`config.mk`:
```
export PLATFORM = ihp-sg13g2
export DESIGN_NAME = dmem_ctrl
export DESIGN_NICKNAME = d
export VERILOG_FILES = /design/src/rtl/dmem_pkg.sv /design/src/rtl/dmem_rr_arb.sv /design/src/rtl/dmem_ctrl.sv
export SDC_FILE = /design/constraint.sdc
export NUM_CORES = 1
export LEC_CHECK = 0
export ABC_AREA = 1
export BUFFER_PORTS_ARGS = -buffer_cell sg13g2_buf_1
export CORE_MARGIN = 20
export CORE_UTILIZATION = 45
export DETAILED_ROUTE_END_ITERATION = 8
export PLACE_DENSITY = 0.84
export SLEW_MARGIN = 25
export SYNTH_ARGS = -nofsm -noshare
export SYNTH_HDL_FRONTEND = slang
export SYNTH_SLANG_ARGS = --single-unit
export TNS_END_PERCENT = 100
```
`constraint.sdc`:
```
create_clock -name clk -period 2.2 [get_ports clk]
set_input_delay 0.44 -clock clk [delete_from_list [all_inputs] [get_ports clk]]
set_output_delay 0.44 -clock clk [all_outputs]
set_load 0.03 [all_outputs]
```
`src/rtl/dmem_pkg.sv`:
```
`default_nettype none
// ============================================================================
// Module   : dmem_pkg
// Purpose  : Shared size encodings, sequencer states and lane helpers for the
//            dmem controller.
// Revision : 1.0 - initial release
// ============================================================================
package dmem_pkg;

    localparam logic [1:0] SZ_B   = 2'b00;
    localparam logic [1:0] SZ_H   = 2'b01;
    localparam logic [1:0] SZ_W   = 2'b10;
    localparam logic [1:0] SZ_RSV = 2'b11;

    typedef enum logic [1:0] {
        ST_IDLE = 2'd0,
        ST_RD   = 2'd1,
        ST_WR   = 2'd2,
        ST_RESP = 2'd3
    } state_t;

    // Replace the addressed byte/half lane of old_word with right-justified wdata.
    function automatic logic [31:0] lane_merge(
        input logic [31:0] old_word,
        input logic [31:0] wdata,
        input logic [1:0]  size,
        input logic [1:0]  off
    );
        logic [31:0] w_res;
        w_res = old_word;
        case (size)
            SZ_B:    w_res[{off, 3'b000} +: 8]     = wdata[7:0];
            SZ_H:    w_res[{off[1], 4'b0000} +: 16] = wdata[15:0];
            default: w_res = wdata;
        endcase
        return w_res;
    endfunction

    function automatic logic [31:0] load_extend(
        input logic [31:0] word,
        input logic [1:0]  size,
        input logic [1:0]  off,
        input logic        uns
    );
        logic [7:0]  w_b;
        logic [15:0] w_h;
        logic [31:0] w_res;
        w_b = word[{off, 3'b000} +: 8];
        w_h = word[{off[1], 4'b0000} +: 16];
        case (size)
            SZ_B:    w_res = {{24{~uns & w_b[7]}}, w_b};
            SZ_H:    w_res = {{16{~uns & w_h[15]}}, w_h};
            default: w_res = word;
        endcase
        return w_res;
    endfunction

endpackage
`default_nettype wire

```
`src/rtl/dmem_rr_arb.sv`:
```
`default_nettype none
// ============================================================================
// Module   : dmem_rr_arb
// Purpose  : Two-way round-robin grant; on a tie the port not granted last wins.
// Revision : 1.0 - initial release
// ============================================================================
module dmem_rr_arb (
    input  logic [1:0] req,
    input  logic       en,
    input  logic       rr_last,
    output logic [1:0] gnt
);

    always_comb begin
        gnt = 2'b00;
        if (en) begin
            case (req)
                2'b01:   gnt = 2'b01;
                2'b10:   gnt = 2'b10;
                2'b11:   gnt = rr_last ? 2'b01 : 2'b10;
                default: gnt = 2'b00;
            endcase
        end
    end

endmodule
`default_nettype wire

```
`src/rtl/dmem_ctrl.sv`:
```
`default_nettype none
// ============================================================================
// Module   : dmem_ctrl
// Purpose  : Arbitrated access sequencer for the 256 B word-write dmem, with
//            read-modify-write for sub-word stores and extended sub-word loads.
// Revision : 1.0 - initial release
// ============================================================================
module dmem_ctrl
    import dmem_pkg::*;
#(
    parameter int ADDR_W = 8,
    parameter int DATA_W = 32
) (
    input  logic              clk,
    input  logic              rst,
    input  logic              p0_req,
    input  logic              p0_we,
    input  logic [1:0]        p0_size,
    input  logic              p0_unsigned,
    input  logic [31:0]       p0_addr,
    input  logic [DATA_W-1:0] p0_wdata,
    output logic              p0_gnt,
    output logic              p0_rvalid,
    output logic [DATA_W-1:0] p0_rdata,
    output logic              p0_err,
    input  logic              p1_req,
    input  logic              p1_we,
    input  logic [1:0]        p1_size,
    input  logic              p1_unsigned,
    input  logic [31:0]       p1_addr,
    input  logic [DATA_W-1:0] p1_wdata,
    output logic              p1_gnt,
    output logic              p1_rvalid,
    output logic [DATA_W-1:0] p1_rdata,
    output logic              p1_err,
    output logic              mem_we,
    output logic [31:0]       mem_addr,
    output logic [DATA_W-1:0] mem_wdata,
    input  logic [DATA_W-1:0] mem_rdata
);

    state_t              r_state;
    state_t              w_state_nxt;
    logic                r_rr_last;
    logic                r_we;
    logic [1:0]          r_size;
    logic                r_uns;
    logic [1:0]          r_off;
    logic [DATA_W-1:0]   r_wdata;
    logic                r_port;
    logic                r_err;
    logic [DATA_W-1:0]   r_rbuf;
    logic [31:0]         r_mem_addr;
    logic [DATA_W-1:0]   r_mem_wdata;

    logic [1:0]          w_gnt;
    logic                w_any;
    logic                w_sel;
    logic                w_req_we;
    logic [1:0]          w_req_size;
    logic                w_req_uns;
    logic [31:0]         w_req_addr;
    logic [DATA_W-1:0]   w_req_wdata;
    logic                w_err;
    logic [DATA_W-1:0]   w_ld_data;

    // Grants are suppressed while reset is held so nothing is accepted then.
    dmem_rr_arb u_arb (
        .req     ({p1_req, p0_req}),
        .en      ((r_state == ST_IDLE) && rst),
        .rr_last (r_rr_last),
        .gnt     (w_gnt)
    );

    assign w_any       = |w_gnt;
    assign w_sel       = w_gnt[1];
    assign w_req_we    = w_sel ? p1_we       : p0_we;
    assign w_req_size  = w_sel ? p1_size     : p0_size;
    assign w_req_uns   = w_sel ? p1_unsigned : p0_unsigned;
    assign w_req_addr  = w_sel ? p1_addr     : p0_addr;
    assign w_req_wdata = w_sel ? p1_wdata    : p0_wdata;

    assign w_err = (w_req_size == SZ_RSV)
                || ((w_req_size == SZ_H) && w_req_addr[0])
                || ((w_req_size == SZ_W) && (w_req_addr[1:0] != 2'b00))
                || (|w_req_addr[31:ADDR_W]);

    always_ff @(posedge clk or negedge rst) begin
        if (!rst) begin
            r_state <= ST_IDLE;
        end else begin
            r_state <= w_state_nxt;
        end
    end

    always_comb begin
        w_state_nxt = r_state;
        case (r_state)
            ST_IDLE: begin
                if (w_any) begin
                    if (w_err)                      w_state_nxt = ST_RESP;
                    else if (!w_req_we)             w_state_nxt = ST_RD;
                    else if (w_req_size == SZ_W)    w_state_nxt = ST_WR;
                    else                            w_state_nxt = ST_RD;
                end
            end
            ST_RD:   w_state_nxt = r_we ? ST_WR : ST_RESP;
            ST_WR:   w_state_nxt = ST_RESP;
            ST_RESP: w_state_nxt = ST_IDLE;
            default: w_state_nxt = ST_IDLE;
        endcase
    end

    // mem_addr/mem_wdata are registered so they hold between accesses; the
    // merged store word is formed while the RD cycle's read data is present.
    always_ff @(posedge clk or negedge rst) begin
        if (!rst) begin
            r_rr_last   <= 1'b1;
            r_we        <= 1'b0;
            r_size      <= SZ_B;
            r_uns       <= 1'b0;
            r_off       <= 2'b00;
            r_wdata     <= '0;
            r_port      <= 1'b0;
            r_err       <= 1'b0;
            r_rbuf      <= '0;
            r_mem_addr  <= '0;
            r_mem_wdata <= '0;
        end else begin
            if (w_any) begin
                r_rr_last <= w_sel;
                r_port    <= w_sel;
                r_we      <= w_req_we;
                r_size    <= w_req_size;
                r_uns     <= w_req_uns;
                r_off     <= w_req_addr[1:0];
                r_wdata   <= w_req_wdata;
                r_err     <= w_err;
                if (!w_err) begin
                    r_mem_addr <= {w_req_addr[31:2], 2'b00};
                    if (w_req_we && (w_req_size == SZ_W)) begin
                        r_mem_wdata <= w_req_wdata;
                    end
                end
            end
            if (r_state == ST_RD) begin
                r_rbuf <= mem_rdata;
                if (r_we) begin
                    r_mem_wdata <= lane_merge(mem_rdata, r_wdata, r_size, r_off);
                end
            end
        end
    end

    always_comb begin
        p0_gnt    = w_gnt[0];
        p1_gnt    = w_gnt[1];
        p0_rvalid = 1'b0;
        p1_rvalid = 1'b0;
        p0_err    = 1'b0;
        p1_err    = 1'b0;
        p0_rdata  = '0;
        p1_rdata  = '0;
        w_ld_data = (r_we || r_err) ? '0 : load_extend(r_rbuf, r_size, r_off, r_uns);
        if (r_state == ST_RESP) begin
            if (r_port) begin
                p1_rvalid = 1'b1;
                p1_err    = r_err;
                p1_rdata  = w_ld_data;
            end else begin
                p0_rvalid = 1'b1;
                p0_err    = r_err;
                p0_rdata  = w_ld_data;
            end
        end
        mem_we    = (r_state == ST_WR);
        mem_addr  = r_mem_addr;
        mem_wdata = r_mem_wdata;
    end

endmodule
`default_nettype wire

```
==> flow_summary.rst, run 1 <==
.. list-table::
   :header-rows: 1

   * - Metric
     - Value
   * - Worst-skew pair later-pin latency
     - 0.37 ns
   * - Data arrival time at the worst-slack endpoint
     - 1.68 ns
   * - Inserted tap cell count
     - 0
   * - Critical path start-end classification
     - register to output port
   * - Synthesized-area fraction occupied by ao, oa, aoi and oai cells
     - 0.1167
   * - Flop2flop setup slack
     - 0.33 ns
   * - Layout net count
     - 1607
   * - Fillers
     - 1637
   * - Antenna diode count
     - 0
   * - Count of final max-slew check failures
     - 0
   * - Biggest area contributors in the synthesized netlist
     - sg13g2_dfrbpq_1, sg13g2_nand2_1, sg13g2_mux2_1
   * - Maximum number of pins on one net before global-route repair
     - 17
   * - Number of placed cells counting well taps
     - 1374
   * - Sequential cell area
     - 6717 sq um
   * - Num Clock Sinks
     - 137
   * - Most common cell after layout, fill and taps aside
     - sg13g2_buf_1
   * - CP endpoint kind
     - output port
   * - Number of routed nets with antenna violations
     - 0
   * - Total clock buffers created by CTS
     - 49
   * - Via Count
     - 8475
   * - Power density over cell area
     - 610.9 nW/um^2
   * - Routed wl Metal4
     - 2352 um
   * - DRC violation total after the first TritonRoute iteration
     - 584
   * - Share of synthesized area spent on multiplexers
     - 0.08209
   * - Max rail drop VDD
     - 0.01580 V
   * - Die Area
     - 48420 sq um
   * - Max-fanout violation count
     - 1
   * - Destination of the worst register-to-register timing path
     - mem_addr[16]$_DFFE_PN0P_
   * - DR DRC count
     - 0
   * - Max-cap violation count
     - 0
   * - CP Max Fanout
     - 8
   * - Average wire per standard cell
     - 29.54 um
   * - Path type of the worst min-delay path
     - register to register
   * - RSZ-0062 raised after global routing
     - true
   * - Port buffer count
     - 304
   * - Leak pwr
     - 0.8919 uW
   * - Result of the run
     - finished with violations
   * - Total routing usage reported by global routing
     - 0.1137
   * - Number of global-route vias before repair
     - 8354
   * - Area inside the core boundary
     - 31210 sq um
   * - Startpoint type of the worst setup path
     - register
   * - Final count of negative-setup-slack endpoints
     - 0
   * - Routed length on Metal2
     - 21610 um
   * - CTS Hold Buffers Added
     - 0
   * - Hold Slack
     - 0.2728 ns
   * - FF+latch count, synth
     - 137
   * - Capture point of the critical path
     - p0_rdata[21]
   * - Synth unique cells
     - 27
   * - Vias per Instance
     - 5.877
   * - Floorplan row count
     - 46
   * - Worst r2r src
     - r_state[0]$_DFFE_PN0P_
   * - Maximum clock path buffer count
     - 3
   * - Clock transition at the registers of the reported paths
     - 0.02 ns
   * - Initial core utilization
     - 0.4673
   * - Total grt overflow
     - 0
   * - Highest routed layer
     - Metal5
   * - Crit. Startpoint
     - r_size[0]$_DFFE_PN0P_
   * - Final-report hold violation count
     - 0
   * - Clock skew after layout
     - 0.008693 ns
   * - YS warnings
     - 1
   * - Measured slew at the worst slew-check pin
     - 0.4749 ns
   * - Die outline width
     - 220.0 um
   * - Share of the synthesized area in the top cell type
     - 0.4601
   * - Routed WL
     - 42590 um
   * - Proportion of synthesized chip area in sequential cells
     - 0.4601
   * - Share of the cycle needed by the critical path after routing
     - 0.9628
   * - Area fraction in and, or, nand and nor cells after synthesis
     - 0.2671
   * - Leading cell types in the layout, fill and taps excluded
     - sg13g2_buf_1, sg13g2_nand2_1, sg13g2_dfrbpq_1
   * - Post-Synthesis Cells
     - 1012
   * - First-pass GRT wire length
     - 61830 um
   * - Number of cells on the worst hold path
     - 1
   * - Main combinational cell family by area after synthesis
     - simple AND/OR/NAND/NOR gates
   * - Clock tree root buffer cell
     - sg13g2_buf_8
   * - Routed length on Metal3
     - 18580 um
   * - I/O pin count
     - 307
   * - Final weighted congestion in routability-driven placement
     - 0.6245
   * - Worst Reg2Reg Path Length in Cells
     - 15
   * - Avg Inst Size Synth
     - 14.41 sq um
   * - Fin cells
     - 1442
   * - Area of combinational cells with multiple inputs
     - 6838 sq um
   * - Die Ht
     - 220.0 um
   * - Level count of the clock H-tree
     - 5
   * - Number of search-and-repair iterations in the first detailed-routing pass
     - 4
   * - Share of the synthesized netlist area taken by xor and xnor gates
     - 0
   * - CTS tree
     - done
   * - Fraction of final layout cells with drive strength greater than 1
     - 0.08669
   * - Shortest clock period the worst path allows after layout
     - 2.118 ns
   * - Syn-to-layout area delta
     - 30.34%
   * - Number of antenna violations at the first check in global routing
     - 0
   * - Placed wire-length estimate
     - 34660 um
   * - Tightest slew margin relative to the limit
     - 0.8106
   * - Final cell utilization of the core
     - 0.6091
   * - Worst EP required
     - 1.76 ns
   * - Violated checks
     - max-fanout violations
   * - Top cell type by total area after synthesis
     - sg13g2_dfrbpq_1
   * - Cell area after technology mapping
     - 14590 sq um
   * - Fmax
     - 472.1 MHz
-- metal layers --
| metal | up-vias | global-route usage |
|---|---|---|
| Metal2 | 3854 | 0.2896 |
| Metal5 | - | 0 |
| Metal3 | 347 | 0.1742 |
| Metal4 | 5 | 0.004394 |
| Metal1 | 4269 | - |
-- sequential cells by signal (all words and copies together) (netlist names) --
signal / cells
mem_addr: 30
r_port: 1
r_rbuf: 32
r_we: 1
r_off: 2
r_rr_last: 1
r_size: 2
r_err: 1
r_wdata: 32
r_uns: 1
r_state: 2
mem_wdata: 32
-- critical path: stages, from the launching register on --
cell	delay [ns]
sg13g2_dfrbpq_1	0.22
sg13g2_inv_1	0.11
sg13g2_nor2_1	0.11
sg13g2_inv_1	0.06
sg13g2_nor2_2	0.11
sg13g2_a22oi_1	0.11
sg13g2_a21oi_2	0.16
sg13g2_buf_8	0.12
sg13g2_o21ai_1	0.09
sg13g2_nor2_1	0.09
sg13g2_buf_2	0.14
-- synth_stat cells --
cell / count
sg13g2_nand2_1: 169
sg13g2_dfrbpq_1: 137
sg13g2_nor2_1: 137
sg13g2_o21ai_1: 85
sg13g2_inv_1: 83
sg13g2_mux2_1: 66
sg13g2_nand3_1: 58
sg13g2_buf_1: 50
sg13g2_nand2b_1: 50
sg13g2_a21oi_1: 43
sg13g2_nor2b_1: 35
sg13g2_a22oi_1: 25
sg13g2_nand3b_1: 18
sg13g2_a21o_1: 11
sg13g2_buf_2: 10
sg13g2_a221oi_1: 9
sg13g2_buf_4: 7
sg13g2_nand4_1: 4
sg13g2_nor3_1: 4
sg13g2_nand2_2: 3
sg13g2_buf_8: 2
sg13g2_and2_1: 1
sg13g2_inv_2: 1
sg13g2_inv_4: 1
sg13g2_nor2_2: 1
sg13g2_nor3_2: 1
sg13g2_tielo: 1
-- repair_timing --
action                                  4_1_cts  5_1_grt
resized for setup                            12       41
hold endpoints to repair                      0        0
endpoints found under the setup margin       46       62
setup buffers                                 2        8
pin swaps                                     3        5
-- through the flow --
step | TNS [ns] | total power [uW] | cell area, sq um | worst slack, ns
floorplan | 0 | 7204 | 14600 | 0.3705
global placement | 0 | 8214 | 17240 | 0.09107
detailed placement | -0.1676 | 8337 | 17250 | -0.02696
CTS | 0 | 11480 | 18860 | 0.02749
global route | -0.6213 | 12110 | 19010 | -0.03585
finish | 0 | 11610 | 19010 | 0.08184
-- where the power goes --
group | switching, uW | total (uW) | internal [uW]
Sequential | 531 | 5190 | 4660
Combinational | 2070 | 3350 | 1280
Clock | 907 | 3070 | 2160
Total | 3500 | 11600 | 8110
-- final cells by class --
cell class | count | area share
Clock buffer | 49 | 0.07911
Clock inverter | 9 | 0.002577
Inverter | 85 | 0.02510
Multi-Input combinational cell | 720 | 0.3597
Sequential cell | 137 | 0.3533
Tie cell | 2 | 0.0007634
Timing Repair Buffer | 440 | 0.1795
-- how the worst min path moves through the flow --
stage          slack, ns                      from                        to
2_1_floorplan       0.28         r_uns$_DFFE_PN0P_         r_uns$_DFFE_PN0P_
3_3_place_gp        0.26   mem_addr[8]$_DFFE_PN0P_   mem_addr[8]$_DFFE_PN0P_
3_5_place_dp        0.27  mem_addr[21]$_DFFE_PN0P_  mem_addr[21]$_DFFE_PN0P_
4_1_cts             0.25             mem_rdata[30]    r_rbuf[30]$_DFFE_PN0P_
5_1_grt             0.25             mem_rdata[10]    r_rbuf[10]$_DFFE_PN0P_
6_report            0.27   mem_addr[8]$_DFFE_PN0P_   mem_addr[8]$_DFFE_PN0P_
-- cell families (layout without fill, tap and decap cells) --
logic type      after synthesis  count (layout)
mux                          66              66
buf+inv                     154             583
flops                       137             137
simple gates                481             481
compound gates              173             173
other cells                   1               2
(Power assumes the default switching activity.)
==> run 2: changes to the inputs <==
--- a/config.mk
+++ b/config.mk
@@ -5,12 +5,11 @@
 export SDC_FILE = /design/constraint.sdc
 export NUM_CORES = 1
 export LEC_CHECK = 0
-export ABC_AREA = 1
 export BUFFER_PORTS_ARGS = -buffer_cell sg13g2_buf_1
 export CORE_MARGIN = 20
 export CORE_UTILIZATION = 45
 export DETAILED_ROUTE_END_ITERATION = 8
-export PLACE_DENSITY = 0.84
+export PLACE_DENSITY = 0.85
 export SLEW_MARGIN = 25
 export SYNTH_ARGS = -nofsm -noshare
 export SYNTH_HDL_FRONTEND = slang
==> run 2 against run 1 <==
Against the previous run:
- the flow still finishes with violations (max-fanout violations)
- synthesized cell count decreased by 22%
- global-route usage is 0.28 points higher
- sequential power is 0.8% higher
- design area shrank 6.7%
- sequential cell count unchanged
- worst hold slack got worse by 0.0019 ns
- power is 0.67% lower
- utilization down 1.1 points
- die area is 5.1% lower
- sequential share of layout area grew 2.5 points
- first-iteration DRC count down 22%
- via count is 11% lower
- largest cell class is now flip-flops and latches
==> flow_summary.rst, run 2 <==
.. list-table::
   :header-rows: 1

   * - Metric
     - Value
   * - Number of search-and-repair iterations in the first detailed-routing pass
     - 5 (+1)
   * - Total grt overflow
     - 0 (unchanged)
   * - Power density over cell area
     - 650.6 nW/um^2 (+6.5%)
   * - Most common cell in the netlist
     - sg13g2_dfrbpq_1
   * - Most crowded layer after global routing
     - Metal2
   * - Violated checks
     - max-fanout violations
   * - Internal power summed over all cells
     - 8227 uW (+1.4%)
   * - Worst-skew pair later-pin latency
     - 0.37 ns (about the same)
   * - Cell area after technology mapping
     - 13690 sq um (-6.2%)
   * - Max-fanout violation count
     - 1 (unchanged)
   * - Num Clock Sinks
     - 137 (unchanged)
   * - Syn-to-layout area delta
     - 29.55%
   * - Critical path start-end classification
     - register to output port
   * - Worst EP required
     - 1.76 ns (about the same)
   * - YS warnings
     - 1 (unchanged)
   * - I/O pin count
     - 307 (unchanged)
   * - TNS Setup
     - 0 ns (unchanged)
   * - Metal3 track demand over resource
     - 0.1795 (+0.005307)
   * - Sw frac
     - 0.2868 (-0.01491)
   * - Max-cap violation count
     - 0 (unchanged)
   * - Avg Inst Size Synth
     - 17.30 sq um (+20%)
   * - Family of cells with the greatest summed delay on the critical path
     - buffers and inverters
   * - Share of power burned in the clock network
     - 0.267 (+0.003)
   * - Startpoint type of the worst setup path
     - register
   * - Tightest slew margin relative to the limit
     - 0.8643 (+0.05375)
   * - Synth unique cells
     - 32 (+19%)
   * - Level count of the clock H-tree
     - 5 (unchanged)
   * - Clock skew after layout
     - 0.009603 ns (+0.0009103 ns)
   * - Max rail drop VDD
     - 0.02281 V (+44%)
   * - Final non-filler cell area
     - 17730 sq um (-6.7%)
   * - Die Area
     - 45970 sq um (-5.1%)
   * - Routed WL
     - 40840 um (-4.1%)
   * - Fillers
     - 1509 (-7.8%)
   * - Vias per Instance
     - 6.303 (+7.2%)
   * - Leading cell types in the layout, fill and taps excluded
     - sg13g2_buf_1, sg13g2_dfrbpq_1, sg13g2_a21oi_1
   * - DRC violation total after the first TritonRoute iteration
     - 454 (-22%)
   * - Metal2 Use GR
     - 0.2962 (+0.006656)
   * - Share of the synthesized area in the top cell type
     - 0.4903 (+0.03024)
   * - Maximum clock path buffer count
     - 3 (unchanged)
   * - Total clock buffers created by CTS
     - 49 (unchanged)
   * - Die Ht
     - 214.4 um (-2.6%)
   * - Critical path buffers and inverters
     - 4 (unchanged)
   * - Floorplan row count
     - 45 (-2.2%)
   * - Most frequent cells after synthesis
     - sg13g2_dfrbpq_1, sg13g2_a21oi_1, sg13g2_mux2_1
   * - Measured slew at the worst slew-check pin
     - 0.3401 ns (-0.1348 ns)
   * - Shortest clock period the worst path allows after layout
     - 2.080 ns (-0.03779 ns)
   * - CTS tree
     - done
   * - Post-Synthesis Cells
     - 791 (-22%)
   * - DR DRC count
     - 0 (unchanged)
   * - Count of final max-slew check failures
     - 0 (unchanged)
   * - Ordered cell list for the critical path
     - buf_2 > inv_1 > a21oi_1 > o21ai_1 > buf_4 > a221oi_1 > nand2b_1 > nor2_1 > buf_1
   * - Number of global-route vias before repair
     - 7775 (-6.9%)
   * - Top FF cell, synth
     - sg13g2_dfrbpq_1
   * - Data arrival time at the worst-slack endpoint
     - 1.64 ns (-0.04 ns)
   * - CTS Hold Buffers Added
     - 0 (unchanged)
   * - Placed wire-length estimate
     - 33950 um (-2.0%)
   * - Final-report hold violation count
     - 0 (unchanged)
   * - Sw Pwr
     - 3308 uW (-5.6%)
   * - Port buffer count
     - 304 (unchanged)
   * - Flop2flop setup slack
     - 0.47 ns (+0.14 ns)
   * - Share of the cycle needed by the critical path after routing
     - 0.9456 (-0.01718)
   * - Most common cell after layout, fill and taps aside
     - sg13g2_buf_1
   * - Inserted tap cell count
     - 0 (unchanged)
   * - GR Util Metal4
     - 0.003588 (-0.0008067)
   * - CP Max Fanout
     - 7 (-1)
   * - Final weighted congestion in routability-driven placement
     - 0.5563 (-11%)
   * - Fraction of final layout cells with drive strength greater than 1
     - 0.06957 (-0.01711)
   * - Top cell type by total area after synthesis
     - sg13g2_dfrbpq_1
   * - Area inside the core boundary
     - 29640 sq um (-5.1%)
   * - Path type of the worst min-delay path
     - register to register
   * - Proportion of synthesized chip area in sequential cells
     - 0.4903 (+0.03024)
   * - Sequential share of power
     - 0.454 (+0.007)
   * - Initial core utilization
     - 0.4618 (-0.005503)
   * - Number of routed nets with antenna violations
     - 0 (unchanged)
   * - FF+latch count, synth
     - 137 (unchanged)
   * - Fmax
     - 480.7 MHz (+1.8%)
   * - Clock transition at the registers of the reported paths
     - 0.02 ns (about the same)
   * - Standard cell with the maximum stage delay on the critical path
     - sg13g2_dfrbpq_1
   * - Maximum number of pins on one net before global-route repair
     - 17 (unchanged)
   * - Placed instance area
     - 16090 sq um (-6.7%)
   * - Die outline width
     - 214.4 um (-2.6%)
   * - Total routing usage reported by global routing
     - 0.1165 (+0.002838)
   * - Delay of the slowest cell on the worst path
     - 0.25 ns (+0.03 ns)
   * - Leak pwr
     - 0.8737 uW (-2.0%)
   * - First-pass GRT wire length
     - 59160 um (-4.3%)
   * - Biggest area contributors in the synthesized netlist
     - sg13g2_dfrbpq_1, sg13g2_mux2_1, sg13g2_a21oi_1
   * - CP endpoint kind
     - output port
   * - Result of the run
     - finished with violations
   * - Layout net count
     - 1358 (-15%)
   * - Relative contribution of combinational cells to total power
     - 0.280 (-0.008)
   * - Average wire per standard cell
     - 34.23 um (+16%)
   * - RSZ-0062 raised after global routing
     - false
   * - Final count of negative-setup-slack endpoints
     - 0 (unchanged)
   * - Via Count
     - 7519 (-11%)
   * - Clock tree root buffer cell
     - sg13g2_buf_8
   * - Antenna diode count
     - 0 (unchanged)
   * - Number of antenna violations at the first check in global routing
     - 0 (unchanged)
==> run 2: cell count changes after synthesis, moves of 28 or more <==
cell | before | now
sg13g2_a21oi_1 | 43 | 102
sg13g2_a221oi_1 | 9 | 40
sg13g2_nand3_1 | 58 | 9
sg13g2_nand2b_1 | 50 | 12
sg13g2_and2_1 | 1 | 36
sg13g2_nand2_1 | 169 | 68
sg13g2_nor2_1 | 137 | 67
sg13g2_inv_1 | 83 | 17
sg13g2_mux2_1 | 66 | 94
sg13g2_o21ai_1 | 85 | 13
==> run 2: cells by family after synthesis <==
| logic type | synth area share |
|---|---|
| buf+inv | 0.05727 |
| mux | 0.1274 |
| simple gates | 0.1738 |
| flops | 0.4903 |
| compound gates | 0.1507 |
| other cells | 0.0005302 |
==> run 2: power by group through the flow <==
stage / logic, uW / registers, uW / clock network, uW
6_report: 3230 / 5230 / 3080
5_1_grt: 3530 / 5310 / 3190
4_1_cts: 3150 / 5220 / 3070
3_5_place_dp: 3120 / 5230 / 0
3_3_place_gp: 3020 / 5210 / 0
2_1_floorplan: 2080 / 5230 / 0
==> run 2: stage by stage <==
| stage | worst slack (ns) | util | hold WS, ns | std cells | total power (uW) |
|---|---|---|---|---|---|
| floorplan | 0.5266 | - | 0.2778 | 792 | 7307 |
| global placement | 0.2928 | 0.5429 | 0.2641 | 1132 | 8230 |
| detailed placement | 0.1481 | 0.5429 | 0.2656 | 1132 | 8352 |
| CTS | 0.0004958 | 0.5955 | 0.2550 | 1190 | 11440 |
| global route | 0.004377 | 0.5983 | 0.2520 | 1193 | 12030 |
| finish | 0.1196 | 0.5983 | 0.2710 | 1193 | 11540 |
==> run 2: metal layers <==
layer	routed length, um	part of all wire
Metal3	17750	0.43
Metal4	2008	0.049
Metal2	21080	0.52
Metal5	0	0
==> run 2: worst paths after layout <==
kind | cells after the start | startpoint | end
worst max register to register | 9 | r_state[0]$_DFFE_PN0P_ | mem_wdata[3]$_DFF_PN0_
worst min-delay path | 1 | mem_addr[11]$_DFFE_PN0P_ | mem_addr[11]$_DFFE_PN0P_
worst max-delay path | 9 | r_off[1]$_DFFE_PN0P_ | p1_rdata[0]
min in group asynchronous | 1 | rst | r_size[1]$_DFFE_PN0P_
max in group asynchronous | 5 | rst | r_wdata[9]$_DFFE_PN0P_
worst min register to register | 1 | mem_addr[11]$_DFFE_PN0P_ | mem_addr[11]$_DFFE_PN0P_
==> run 2: layout make-up <==
type / instances / area (sq um) / share of cell area
clock buffer: 49 / 1504 / 0.08483
clock inverter: 9 / 48.99 / 0.002763
multi-input combinational: 565 / 6189 / 0.3490
inverter: 18 / 116.1 / 0.006549
tie: 2 / 14.52 / 0.0008186
sequential: 137 / 6715 / 0.3787
timing repair buffer: 413 / 3144 / 0.1773
==> run 2: what timing repair did <==
item / CTS / global route
setup buffers: 0 / 3
setup endpoints to repair: 28 / 58
pin swaps: 0 / 2
gates resized for setup: 2 / 15
cloned: 0 / 0
==> run 3: changes to the inputs <==
==> constraint.sdc (replaced) <==
create_clock -name clk -period 2.2 [get_ports clk]
set_input_delay 0.44 -clock clk [delete_from_list [all_inputs] [get_ports clk]]
set_output_delay 0.44 -clock clk [all_outputs]
set_load 0.005 [all_outputs]
==> run 3 against run 2 <==
Against the previous run:
- critical path depth is 2 lower
- highest routed layer is now Metal5
- design area is 0.34% lower
- power is 2.8% lower
- the flow still finishes with violations (max-fanout violations)
==> flow_summary.rst, run 3 (same netlist as run 2, synthesis figures left out) <==
.. list-table::
   :header-rows: 1

   * - Metric
     - Value
   * - Path type of the worst min-delay path
     - input pin to register
   * - Cell mode on critical path
     - sg13g2_buf_1
   * - Fillers
     - 1509 (unchanged)
   * - Clock tree root buffer cell
     - sg13g2_buf_8
   * - Most common cell after layout, fill and taps aside
     - sg13g2_buf_1
   * - TNS Setup
     - 0 ns (unchanged)
   * - Clock transition at the registers of the reported paths
     - 0.03 ns (about the same)
   * - Standard cell with the maximum stage delay on the critical path
     - sg13g2_mux4_1
   * - Max-fanout violation count
     - 1 (unchanged)
   * - Data arrival time at the worst-slack endpoint
     - 1.61 ns (-0.03 ns)
   * - Routed WL
     - 40060 um (-1.9%)
   * - DRC violation total after the first TritonRoute iteration
     - 409 (-9.9%)
   * - Leak pwr
     - 0.8756 uW (+0.22%)
   * - Area of combinational cells with multiple inputs
     - 6191 sq um (about the same)
   * - Total grt overflow
     - 0 (unchanged)
   * - Number of search-and-repair iterations in the first detailed-routing pass
     - 4 (-1)
   * - Placed wire-length estimate
     - 33200 um (-2.2%)
   * - Number of global-route vias before repair
     - 7519 (-3.3%)
   * - I/O pin count
     - 307 (unchanged)
   * - Maximum clock path buffer count
     - 3 (unchanged)
   * - Startpoint type of the worst setup path
     - register
   * - Die outline width
     - 214.4 um (unchanged)
   * - Total power consumption of the routed design
     - 11210 uW (-2.8%)
   * - Number of routed nets with antenna violations
     - 0 (unchanged)
   * - Final-report hold violation count
     - 0 (unchanged)
   * - Worst-skew pair later-pin latency
     - 0.37 ns (about the same)
   * - Fmax
     - 487.3 MHz (+1.4%)
   * - Measured slew at the worst slew-check pin
     - 0.3665 ns (+0.02637 ns)
   * - Final weighted congestion in routability-driven placement
     - 0.5634 (+1.3%)
   * - Final non-filler cell area
     - 17670 sq um (-0.34%)
   * - Initial core utilization
     - 0.4618 (unchanged)
   * - Level count of the clock H-tree
     - 5 (unchanged)
   * - Max rail drop VDD
     - 0.01294 V (-43%)
   * - Delay of the slowest cell on the worst path
     - 0.28 ns (+0.03 ns)
   * - Via Count
     - 7365 (-2.0%)
   * - Clock skew after layout
     - 0.008082 ns (-0.001521 ns)
   * - Inserted tap cell count
     - 0 (unchanged)
   * - Number of antenna violations at the first check in global routing
     - 0 (unchanged)
   * - CTS tree
     - done
   * - CTS Hold Buffers Added
     - 0 (unchanged)
   * - Result of the run
     - finished with violations
   * - Tightest slew margin relative to the limit
     - 0.8538 (-0.01052)
   * - Placed instance area
     - 16060 sq um (-0.19%)
   * - Fraction of final layout cells with drive strength greater than 1
     - 0.06129 (-0.008279)
   * - Sequential cell area
     - 6713 sq um (about the same)
   * - Antenna diode count
     - 0 (unchanged)
   * - CP endpoint kind
     - output port
   * - Ordered cell list for the critical path
     - mux4_1 > o21ai_1 > or3_1 > buf_1 > buf_2 > a21oi_1 > buf_1
   * - Count of final max-slew check failures
     - 0 (unchanged)
   * - Share of the cycle needed by the critical path after routing
     - 0.9327 (-0.01289)
   * - Port buffer count
     - 304 (unchanged)
   * - Syn-to-layout area delta
     - 29.11%
   * - Worst EP required
     - 1.76 ns (about the same)
   * - Leading cell types in the layout, fill and taps excluded
     - sg13g2_buf_1, sg13g2_dfrbpq_1, sg13g2_a21oi_1
   * - Average wire per standard cell
     - 33.64 um (-1.7%)
   * - Floorplan row count
     - 45 (unchanged)
   * - Die Area
     - 45970 sq um (unchanged)
   * - Critical path buffers and inverters
     - 3 (-1)
   * - Total routing usage reported by global routing
     - 0.1140 (-0.002556)
   * - Violated checks
     - max-fanout violations
   * - Shortest clock period the worst path allows after layout
     - 2.052 ns (-0.02837 ns)
   * - Critical path start-end classification
     - register to output port
   * - Maximum number of pins on one net before global-route repair
     - 17 (unchanged)
   * - Family of cells with the greatest summed delay on the critical path
     - buffers and inverters
   * - Power density over cell area
     - 634.3 nW/um^2 (-2.5%)
   * - Fin cells
     - 1191 (-0.17%)
   * - Total clock buffers created by CTS
     - 49 (unchanged)
   * - Vias per Instance
     - 6.184 (-1.9%)
   * - Num Clock Sinks
     - 137 (unchanged)
   * - CP Max Fanout
     - 8 (+1)
   * - Layout net count
     - 1356 (-0.15%)
   * - DR DRC count
     - 0 (unchanged)
   * - First-pass GRT wire length
     - 57750 um (-2.4%)
   * - Number of placed cells counting well taps
     - 1130 (-0.18%)
   * - Area inside the core boundary
     - 29640 sq um (unchanged)
   * - Final count of negative-setup-slack endpoints
     - 0 (unchanged)
   * - Max-cap violation count
     - 0 (unchanged)
   * - RSZ-0062 raised after global routing
     - false
   * - Die Ht
     - 214.4 um (unchanged)
## run 3: layout make-up
type | count | area share
clock buffer | 49 | 0.08511
clock inverter | 9 | 0.002772
inverter | 18 | 0.006365
multi-input combinational | 565 | 0.3503
sequential | 137 | 0.3799
tie | 2 | 0.0008214
timing repair buffer | 411 | 0.1747
## run 3: through the flow
stage	util	hold WS (ns)	setup WS (ns)
after floorplan	-	0.2649	0.5638
after global placement	0.5419	0.2637	0.2568
after detailed placement	0.5419	0.2655	0.1900
after CTS	0.5950	0.2485	0.02041
after global routing	0.5963	0.2472	0.002403
final	0.5963	0.2696	0.1480
## run 3: metal layers
metal	part of all wire	GRT usage	wire length, um	vias to the layer above
Metal5	0.00037	0	15	-
Metal1	-	-	-	3713
Metal2	0.52	0.2873	20710	3387
Metal3	0.43	0.1724	17220	263
Metal4	0.053	0.009890	2120	2
## run 3: final timing paths
| path | to | start | cells after the start | slack [ns] |
|---|---|---|---|---|
| setup / recovery | p0_rdata[17] | r_off[0]$_DFFE_PN0P_ | 7 | 0.15 |
| hold / removal | r_rbuf[8]$_DFFE_PN0P_ | mem_rdata[8] | 2 | 0.27 |
| setup reg to reg | mem_wdata[11]$_DFF_PN0_ | r_state[1]$_DFFE_PN0P_ | 10 | 0.38 |
| hold reg to reg | mem_addr[23]$_DFFE_PN0P_ | mem_addr[23]$_DFFE_PN0P_ | 1 | 0.27 |
| max in group asynchronous | mem_wdata[4]$_DFF_PN0_ | rst | 7 | 0.55 |
| min in group asynchronous | mem_addr[25]$_DFFE_PN0P_ | rst | 2 | 0.44 |
## run 3: report_power, final
group | switching [uW] | total, uW | internal [uW]
clock | 908 | 3070 | 2160
combinational | 1540 | 2910 | 1360
sequential | 556 | 5230 | 4670
## run 3: timing repair
action / 4_1_cts / 5_1_grt
resized for setup: 0 / 5
endpoints found under the setup margin: 14 / 35
pin swaps: 0 / 1
setup buffers: 2 / 1
